### src/rtl/io_bus_arbiter_pkg.sv
// Shared state encoding, register map and widths for the IO register port arbiter.
package io_arb_pkg;

  typedef enum logic [1:0] {
    IDLE   = 2'd0,
    ACCESS = 2'd1,
    DONE   = 2'd2
  } arb_state_t;

  localparam logic [1:0] IO_STATUS = 2'b00;
  localparam logic [1:0] IO_LED    = 2'b01;
  localparam logic [1:0] IO_SW_LO  = 2'b10;
  localparam logic [1:0] IO_SW_HI  = 2'b11;

  localparam int IO_AW  = 2;
  localparam int IO_WDW = 12;
  localparam int IO_RDW = 32;

endpackage

### src/rtl/rr_picker.sv
// Combinational round-robin picker: the first requester after 'last', wrapping
// around; valid stays low when nobody requests.
module rr_picker #(
  parameter int NREQ = 2,
  parameter int IDXW = (NREQ > 2) ? 2 : 1
) (
  input  logic [NREQ-1:0] req,
  input  logic [IDXW-1:0] last,
  output logic [NREQ-1:0] grant,
  output logic [IDXW-1:0] idx,
  output logic            valid
);

  logic [IDXW-1:0] cand;
  logic            hit;

  // Scan candidates last+1 .. last+NREQ and latch the first one that requests.
  always_comb begin
    grant = '0;
    idx   = '0;
    valid = 1'b0;
    cand  = '0;
    hit   = 1'b0;
    for (int off = 1; off <= NREQ; off++) begin
      cand        = IDXW'((int'(last) + off) % NREQ);
      hit         = !valid && req[cand];
      grant[cand] = grant[cand] | hit;
      idx         = hit ? cand : idx;
      valid       = valid | hit;
    end
  end

endmodule

### src/rtl/io_bus_arbiter.sv
// Shares the single IO register port between NREQ masters: round-robin grant,
// one registered strobe per access, optional bounded lock for atomic sequences.
module io_bus_arbiter
  import io_arb_pkg::*;
#(
  parameter int NREQ     = 2,
  parameter int LOCK_MAX = 4
) (
  input  logic                   clk,
  input  logic                   reset,
  input  logic [NREQ-1:0]        req_i,
  input  logic [NREQ-1:0]        we_i,
  input  logic [2*NREQ-1:0]      addr_i,
  input  logic [12*NREQ-1:0]     wdata_i,
  input  logic [NREQ-1:0]        lock_i,
  output logic [NREQ-1:0]        done_o,
  output logic [31:0]            rdata_o,
  output logic                   busy_o,
  output logic                   pread_o,
  output logic                   pwrite_o,
  output logic [1:0]             paddr_o,
  output logic [11:0]            pwdata_o,
  input  logic [31:0]            prdata_i
);

  localparam int         IDXW     = (NREQ > 2) ? 2 : 1;
  localparam logic [3:0] LOCK_LIM = 4'(LOCK_MAX);

  arb_state_t        state, state_nxt;
  logic [IDXW-1:0]   owner, owner_nxt;
  logic [IDXW-1:0]   last, last_nxt;
  logic [IDXW-1:0]   lock_owner, lock_owner_nxt;
  logic              locked, locked_nxt;
  logic [3:0]        lock_cnt, lock_cnt_nxt;
  logic              cmd_we, cmd_we_nxt;
  logic [IO_AW-1:0]  paddr_nxt;
  logic [IO_WDW-1:0] pwdata_nxt;
  logic [IO_RDW-1:0] rdata_nxt;
  logic [NREQ-1:0]   done_nxt;
  logic              pread_nxt, pwrite_nxt, busy_nxt;

  logic              lock_drop;
  logic [NREQ-1:0]   eligible;
  logic [NREQ-1:0]   pick_grant;
  logic [IDXW-1:0]   pick_idx;
  logic              pick_valid;

  // An owner that lets go of lock_i in IDLE loses its exclusivity immediately.
  assign lock_drop = locked && !lock_i[lock_owner];
  assign eligible  = (locked && !lock_drop) ? (req_i & (NREQ'(1) << lock_owner)) : req_i;

  rr_picker #(
    .NREQ (NREQ),
    .IDXW (IDXW)
  ) u_picker (
    .req   (eligible),
    .last  (last),
    .grant (pick_grant),
    .idx   (pick_idx),
    .valid (pick_valid)
  );

  // Next-state, command capture and registered-output values per state.
  always_comb begin
    state_nxt      = state;
    owner_nxt      = owner;
    last_nxt       = last;
    lock_owner_nxt = lock_owner;
    locked_nxt     = locked;
    lock_cnt_nxt   = lock_cnt;
    cmd_we_nxt     = cmd_we;
    paddr_nxt      = paddr_o;
    pwdata_nxt     = pwdata_o;
    rdata_nxt      = rdata_o;
    done_nxt       = '0;
    pread_nxt      = 1'b0;
    pwrite_nxt     = 1'b0;
    case (state)
      IDLE: begin
        if (lock_drop) begin
          locked_nxt   = 1'b0;
          lock_cnt_nxt = 4'd0;
        end else begin
          locked_nxt   = locked;
        end
        if (pick_valid) begin
          owner_nxt  = pick_idx;
          cmd_we_nxt = |(we_i & pick_grant);
          paddr_nxt  = addr_i[IO_AW*pick_idx +: IO_AW];
          pwdata_nxt = wdata_i[IO_WDW*pick_idx +: IO_WDW];
          pwrite_nxt = |(we_i & pick_grant);
          pread_nxt  = !(|(we_i & pick_grant));
          state_nxt  = ACCESS;
        end else begin
          state_nxt  = IDLE;
        end
      end
      ACCESS: begin
        rdata_nxt = cmd_we ? '0 : prdata_i;
        done_nxt  = NREQ'(1) << owner;
        state_nxt = DONE;
      end
      DONE: begin
        last_nxt = owner;
        // Cap reached: releasing with last = owner drops it to lowest priority.
        if (lock_i[owner] && (lock_cnt < LOCK_LIM)) begin
          locked_nxt     = 1'b1;
          lock_owner_nxt = owner;
          lock_cnt_nxt   = lock_cnt + 4'd1;
        end else begin
          locked_nxt     = 1'b0;
          lock_cnt_nxt   = 4'd0;
        end
        state_nxt = IDLE;
      end
      default: begin
        state_nxt = IDLE;
      end
    endcase
    busy_nxt = (state_nxt == ACCESS) || (state_nxt == DONE);
  end

  // State, arbitration bookkeeping and all outputs, cleared by synchronous reset.
  always_ff @(posedge clk) begin
    if (reset) begin
      state      <= IDLE;
      owner      <= '0;
      last       <= IDXW'(NREQ - 1);
      lock_owner <= '0;
      locked     <= 1'b0;
      lock_cnt   <= 4'd0;
      cmd_we     <= 1'b0;
      paddr_o    <= '0;
      pwdata_o   <= '0;
      rdata_o    <= '0;
      done_o     <= '0;
      pread_o    <= 1'b0;
      pwrite_o   <= 1'b0;
      busy_o     <= 1'b0;
    end else begin
      state      <= state_nxt;
      owner      <= owner_nxt;
      last       <= last_nxt;
      lock_owner <= lock_owner_nxt;
      locked     <= locked_nxt;
      lock_cnt   <= lock_cnt_nxt;
      cmd_we     <= cmd_we_nxt;
      paddr_o    <= paddr_nxt;
      pwdata_o   <= pwdata_nxt;
      rdata_o    <= rdata_nxt;
      done_o     <= done_nxt;
      pread_o    <= pread_nxt;
      pwrite_o   <= pwrite_nxt;
      busy_o     <= busy_nxt;
    end
  end

endmodule

### config.mk
export PLATFORM = asap7
export DESIGN_NAME = io_bus_arbiter
export DESIGN_NICKNAME = d
export VERILOG_FILES = /design/src/rtl/io_bus_arbiter_pkg.sv /design/src/rtl/rr_picker.sv /design/src/rtl/io_bus_arbiter.sv
export SDC_FILE = /design/constraint.sdc
export NUM_CORES = 1
export LEC_CHECK = 0
export ABC_CLOCK_PERIOD_IN_PS = 1120
export BUFFER_PORTS_ARGS = -buffer_cell BUFx2_ASAP7_75t_R
export CAP_MARGIN = 20
export CELL_PAD_IN_SITES_DETAIL_PLACEMENT = 0
export CELL_PAD_IN_SITES_GLOBAL_PLACEMENT = 2
export CORE_ASPECT_RATIO = 1.75
export CORE_UTILIZATION = 32
export CORNER = WC
export DETAILED_ROUTE_END_ITERATION = 8
export PLACE_DENSITY = 0.88
export SETUP_SLACK_MARGIN = 50.0
export SYNTH_ARGS = -nofsm -noshare
export SYNTH_HDL_FRONTEND = slang
export SYNTH_SLANG_ARGS = --single-unit
export TNS_END_PERCENT = 30
### constraint.sdc
# times in ps, capacitances in fF
create_clock -name clk -period 1120 [get_ports clk]
set_input_delay 56 -clock clk [delete_from_list [all_inputs] [get_ports clk]]
set_output_delay 56 -clock clk [all_outputs]
set_load 1 [all_outputs]
# Word level (Yosys, flattened, before mapping)
# Cells that the tools add are included.
dict set report totals {
  input_bits 68
  word_cells 90
  regBits 62
  output_inout_bits 51
}
dict set report classes {
  eq_ne 5
  shift 4
  n_reduce_logical 19
  add_sub_neg 3
  magnitude_cmp 7
  n_bitwise 9
  n_mux 28
  multipliers 1
}
# cell n
set ops {}
lappend ops {{two-way mux 32 bit} 1}
lappend ops {{indexed part select 24 x 6 -> 12 bit} 1}
lappend ops {{two-way mux 1 bit} 18}
lappend ops {{< comparator 1 x 2 -> 1 bit (second input constant)} 4}
lappend ops {{two-way mux 4 bit} 2}
lappend ops {{case mux 4 bit (2 select lines)} 1}
lappend ops {{bitwise AND 2 bit} 3}
lappend ops {{logical AND 1 bit} 6}
lappend ops {{AND reduction 2 bit} 3}
lappend ops {{adder 4 x 1 -> 4 bit (second input constant)} 1}
lappend ops {{== test 2 x 1 -> 1 bit (second input constant)} 2}
lappend ops {{== test 2 bit (second input constant)} 2}
lappend ops {{zero test 1 bit} 4}
lappend ops {{< comparator 4 x 3 -> 1 bit (second input constant)} 1}
lappend ops {{case mux 2 bit (2 select lines)} 1}
lappend ops {{OR reduction 2 bit} 2}
lappend ops {{indexed part select 4 x 3 -> 2 bit} 1}
lappend ops {{<< shifter 1 x 1 -> 2 bit (first input constant)} 2}
lappend ops {{multiplier 2 x 1 -> 3 bit (first input constant)} 1}
lappend ops {{inverter 1 bit} 3}
lappend ops {{OR 1 bit} 3}
lappend ops {{OR reduction 3 bit} 1}
lappend ops {{adder 1 bit (second input constant)} 2}
lappend ops {{bitwise mux 2 bit} 1}
lappend ops {{other kinds (8)} 10}

# Logic depth before layout (Yosys ltp)
dict set report logic_depth {
  depth_word 18
  ltp_mapped 8
  ltp_nobuf 6
}

# Modules after synthesis
# Synthesis repeated with hierarchy kept, for this count alone.
dict set report hier_totals {
  hier_cells 296
  area_unflattened_um2 38.622
}
# module area_each_um2 seq_area_each_um2 instances cells_per_inst
set modules_own_cells {}
lappend modules_own_cells {io_bus_arbiter 38.156 17.788 1 291}
lappend modules_own_cells {rr_picker 0.467 0.000 1 5}

# Least setup slack after synthesis
# OpenSTA, ideal clock, no wires.
dict set report synth_path {
  path_kind {flip-flop to flip-flop}
  from {register lock_owner}
  to {register paddr_o[1]}
  path_stages_with_launch 8
  arrival_time_ps 359.3
  n_path_buf 2
  period_less_slack_ps 369.8
  required_ps 1109.5
  setup_slack_ps 750.2
  setup_time_ps 10.5
  cell_sequence {DFFHQNx1 > NAND2x2 > OR2x2 > AO221x1 > BUFx3 > BUFx4f > NOR2x1 > AO221x2}
}
dict set report synth_via {
  elab_chain_len 13
  elab_cells_between_ends 20
  cone_classes {shift: 2; mux: 9; bitwise: 2; reduce/logical: 7}
}
# item line_no
set synth_rtl {}
lappend synth_rtl {{from (decl)} io_bus_arbiter.sv:32} ;# logic [IDXW-1:0] lock_owner, lock_owner_nxt;
lappend synth_rtl {{from (signal assigned)} io_bus_arbiter.sv:144} ;# lock_owner <= lock_owner_nxt;
lappend synth_rtl {{two-way mux 1 bit (not written as such) (2 in series)} io_bus_arbiter.sv:49} ;# assign lock_drop = locked && !lock_i[lock_owner];
lappend synth_rtl {{zero test 1 bit} io_bus_arbiter.sv:49}
lappend synth_rtl {{logical AND 1 bit} io_bus_arbiter.sv:49}
lappend synth_rtl {{zero test 1 bit} io_bus_arbiter.sv:50} ;# assign eligible = (locked && !lock_drop) ? (req_i & (NREQ'(1) << lock_owner)) : req_i;
lappend synth_rtl {{logical AND 1 bit} io_bus_arbiter.sv:50}
lappend synth_rtl {{two-way mux 2 bit (*)} io_bus_arbiter.sv:50}
lappend synth_rtl {{two-way mux 1 bit (not written as such) (2 in series)} rr_picker.sv:26} ;# hit = !valid && req[cand];
lappend synth_rtl {{zero test 1 bit} rr_picker.sv:26}
lappend synth_rtl {{logical AND 1 bit} rr_picker.sv:26}
lappend synth_rtl {{two-way mux 1 bit / OR 1 bit (equally long branches)} {rr_picker.sv:28, rr_picker.sv:29}}
lappend synth_rtl {{indexed part select 4 x 3 -> 2 bit / AND reduction 2 bit (equally long branches)} n/a}
lappend synth_rtl {{to (signal assigned)} io_bus_arbiter.sv:148} ;# paddr_o <= paddr_nxt;
lappend synth_rtl {{to (decl)} io_bus_arbiter.sv:21} ;# output logic [1:0] paddr_o,
# Mark *: on every way between the ends. The rest lies on a longest branch, timed or not. The select of a mux whose other input is x is not followed.
# A chain may end at the register's enable or synchronous reset.

# Worst setup path after layout
dict set report layout_path {
  from {register lock_owner}
  to {register pwdata_o[9]}
}
dict set report layout_via {
  elab_chain_len 14
  elab_cells_between_ends 21
  cone_classes {mul: 1; shift: 2; mux: 9; bitwise: 2; reduce/logical: 7}
}
# item line_no
set layout_rtl {}
lappend layout_rtl {{two-way mux 1 bit (not written as such) (2 in series)} io_bus_arbiter.sv:49}
lappend layout_rtl {{zero test 1 bit} io_bus_arbiter.sv:49}
lappend layout_rtl {{logical AND 1 bit} io_bus_arbiter.sv:49}
lappend layout_rtl {{zero test 1 bit} io_bus_arbiter.sv:50}
lappend layout_rtl {{logical AND 1 bit} io_bus_arbiter.sv:50}
lappend layout_rtl {{two-way mux 2 bit (*)} io_bus_arbiter.sv:50}
lappend layout_rtl {{two-way mux 1 bit (not written as such) (2 in series)} rr_picker.sv:26}
lappend layout_rtl {{zero test 1 bit} rr_picker.sv:26}
lappend layout_rtl {{logical AND 1 bit} rr_picker.sv:26}
lappend layout_rtl {{two-way mux 1 bit} rr_picker.sv:28} ;# idx = hit ? cand : idx;
lappend layout_rtl {{multiplier 2 x 1 -> 3 bit} io_bus_arbiter.sv:90} ;# pwdata_nxt = wdata_i[IO_WDW*pick_idx +: IO_WDW];
lappend layout_rtl {{indexed part select 24 x 6 -> 12 bit} io_bus_arbiter.sv:90}
lappend layout_rtl {{to (signal assigned)} io_bus_arbiter.sv:149} ;# pwdata_o <= pwdata_nxt;
lappend layout_rtl {{to (decl)} io_bus_arbiter.sv:22} ;# output logic [11:0] pwdata_o,
# Marks and branches as above.

==> out/results.tsv <==
metric	value	unit
nets	474	
syn_avg_cell_area	0.131	sq um
wl	840	um
synth_cell_type_count	29	
synth_top_area_frac	0.488	
grt_setup_unrepaired	false	
fin_skew	5.54	ps
tns	0	ps
arrival	534	ps
cts_tree	built	
synth_area_leaders	DFFHQNx1 (49%), AO32x1 (11%), BUFx2 (8.2%), INVx1 (7.3%), NOR2x1 (3.8%)	
clock_latency	89	ps
crit_family	compound AO/OA/AOI/OAI gates	
cts_sinks	61	
status	complete, no violations	
hpwlAfterDp	611	um
crit_start	lock_owner	
max_cap_violations	0	
synthFlopType	DFFHQNx1	
fmax	2.23	GHz
htreeDepth	3	
wire_per_inst	1.63	um
cts_buffers	9	
ys_warn_count	1	
drive_gt1_frac	0.501	
slew_headroom	0.179	
grt_pass1_vias	2933	
n_fill_cell	580	
worst_pin_slew	263	ps
grt_pass1_wl	1.31	mm
yosysTopAreaCell	DFFHQNx1	
core	112	sq um
grt_max_degree	37	
critPathSlowestCell	AO221x1	
die_area	162	sq um
synth_common_cells	DFFHQNx1 (61), INVx1 (61), BUFx2 (41)	
crit_path_end_kind	flip-flop	
post-cts-setup-buffer-count	0	
diodes	0	
hold_start	wdata_i[18]	
setup_viol	0	
fin_cells	515	
worstHoldPathType	in -> reg	
yosysSeqAreaShare	0.488	
die_x	10.1	um
area_growth	36.9	%
place_area	44.5	sq um
r2r_start	lock_owner	
crit_type	reg -> reg	
worstPathRequired	1205	ps
finalCritPeriodShare	0.401	
pin_count	119	
drt-initial-drc-count	49	
grt.overflow.total	0	
routed_via_density	5.56	
port_buffers	118	
hold_violations	0	
netlist_area	36.5	sq um
floorplan.rows	52	
dpl.cell_count	455	
worstPathMaxFanout	15	
cp-start-kind	flip-flop	
yosys_register_bits	61	
peakVddDrop	0.747	mV
post-route-drc-count	0	
ctsResizeCount	0	
netlist_instances	278	
die_y	16.1	um
whs	7.60	ps
power.density	2540	nW/um^2
leakagePower	597	nW
drt_pass1_iterations	4	
start_util	0.325	
cts-root-buf	BUFx4	
synth_fp_nets	346	
num_vias	2862	
clk_pin_slew_worst_paths	32	ps
gp_congestion	0.517	
period_needed	449	ps
async_flop_share	0	
path_buf_inv	0	
grt_usage	0.0650	
crit_path_max_incr_delay	141	ps
antenna_left	0	
slew_violations	0	
postLayoutCellArea	49.9	sq um
clockBufferDepth	2	
cp_cell_sequence	NAND2x2 -> OR2x2 -> AO221x1 -> NOR2x1 -> AO221x2	
-- metal layers --
metal / vias to the layer above / global-route usage / wire length, um
M1: 1163 / - / -
M2: 1435 / 0.109 / 266
M3: 173 / 0.134 / 426
M4: 91 / 0.0221 / 63
M5: 0 / 0.0535 / 84
M6: 0 / 0 / 0
M7: - / 0 / 0
-- metrics by stage --
| stage | setup WS (ps) | total power [mW] | util |
|---|---|---|---|
| 6_report | 671 | 0.127 | 0.445 |
| 5_1_grt | 654 | 0.131 | 0.445 |
| 4_1_cts | 671 | 0.127 | 0.441 |
| 3_5_place_dp | 674 | 0.0782 | 0.396 |
| 3_3_place_gp | 691 | 0.0781 | 0.396 |
| 2_1_floorplan | 750 | 0.0727 | - |
-- layout make-up --
cell class | count | area (sq um) | share of cell area
Tap cell | 104 | 3.03 | 0.0607
Timing Repair Buffer | 164 | 12.0 | 0.239
Multi-Input combinational cell | 107 | 12.1 | 0.242
Inverter | 63 | 2.81 | 0.0564
Sequential cell | 61 | 17.8 | 0.356
Clock buffer | 16 | 2.27 | 0.0455
-- kinds of logic (layout without fill, tap and decap cells) --
kind of cell           count (synthesis)  in the layout  share of synthesized area
flip-flops                            61             61                      0.488
AO/OA/AOI/OAI                         68             68                      0.232
AND/OR/NAND/NOR                       39             39                     0.0987
buffers and inverters                110            243                      0.181
-- registers in the layout, indices dropped and copies added, names as in the netlist --
| signal | flops |
|---|---|
| busy_o | 1 |
| cmd_we | 1 |
| done_o | 2 |
| last | 1 |
| lock_cnt | 3 |
| lock_owner | 1 |
| locked | 1 |
| owner | 1 |
| paddr_o | 2 |
| pread_o | 1 |
| pwdata_o | 12 |
| pwrite_o | 1 |
| rdata_o | 32 |
| state | 2 |
-- worst reg2reg max path, delay by kind of cell, from the launching register on --
family          cells  stage delay, ps
compound gates      2             202
simple gates        3             131
flops               1             113
-- final timing paths --
path | slack [ps] | to | depth (start not counted)
worst max-delay path | 671 | pwdata_o[9] | 5
worst min register to register | 78 | lock_cnt[2] | 1
worst max register to register | 671 | pwdata_o[9] | 5
worst min-delay path | 8 | pwdata_o[6] | 2
-- power breakdown --
part           switching [mW]  internal, mW  leakage (nW)
registers             0.00183        0.0562           163
clock network          0.0181        0.0302          42.2
logic                 0.00889        0.0108           391
total                  0.0289        0.0972           597
-- repair_timing --
action / CTS / global route
setup endpoints to repair: 0 / 0
endpoints found under the hold margin: 39 / 6
hold buffers: 38 / 6
-- layout by cell type, fill, tap and decap left out, types with 3 or more instances in the layout --
master / count
NOR2x1: 16
BUFx4: 9
AO21x1: 6
OA21x2: 3
DFFHQNx1: 61
OR3x1: 3
BUFx2: 165
AO32x1: 33
INVx1: 61
AND2x2: 4
OR2x2: 5
AO221x1: 8
BUFx10: 3
OAI21x1: 3
NAND2x1: 3
AND3x1: 5
AO221x2: 8
No activity file was read; power rests on OpenSTA's default activity.
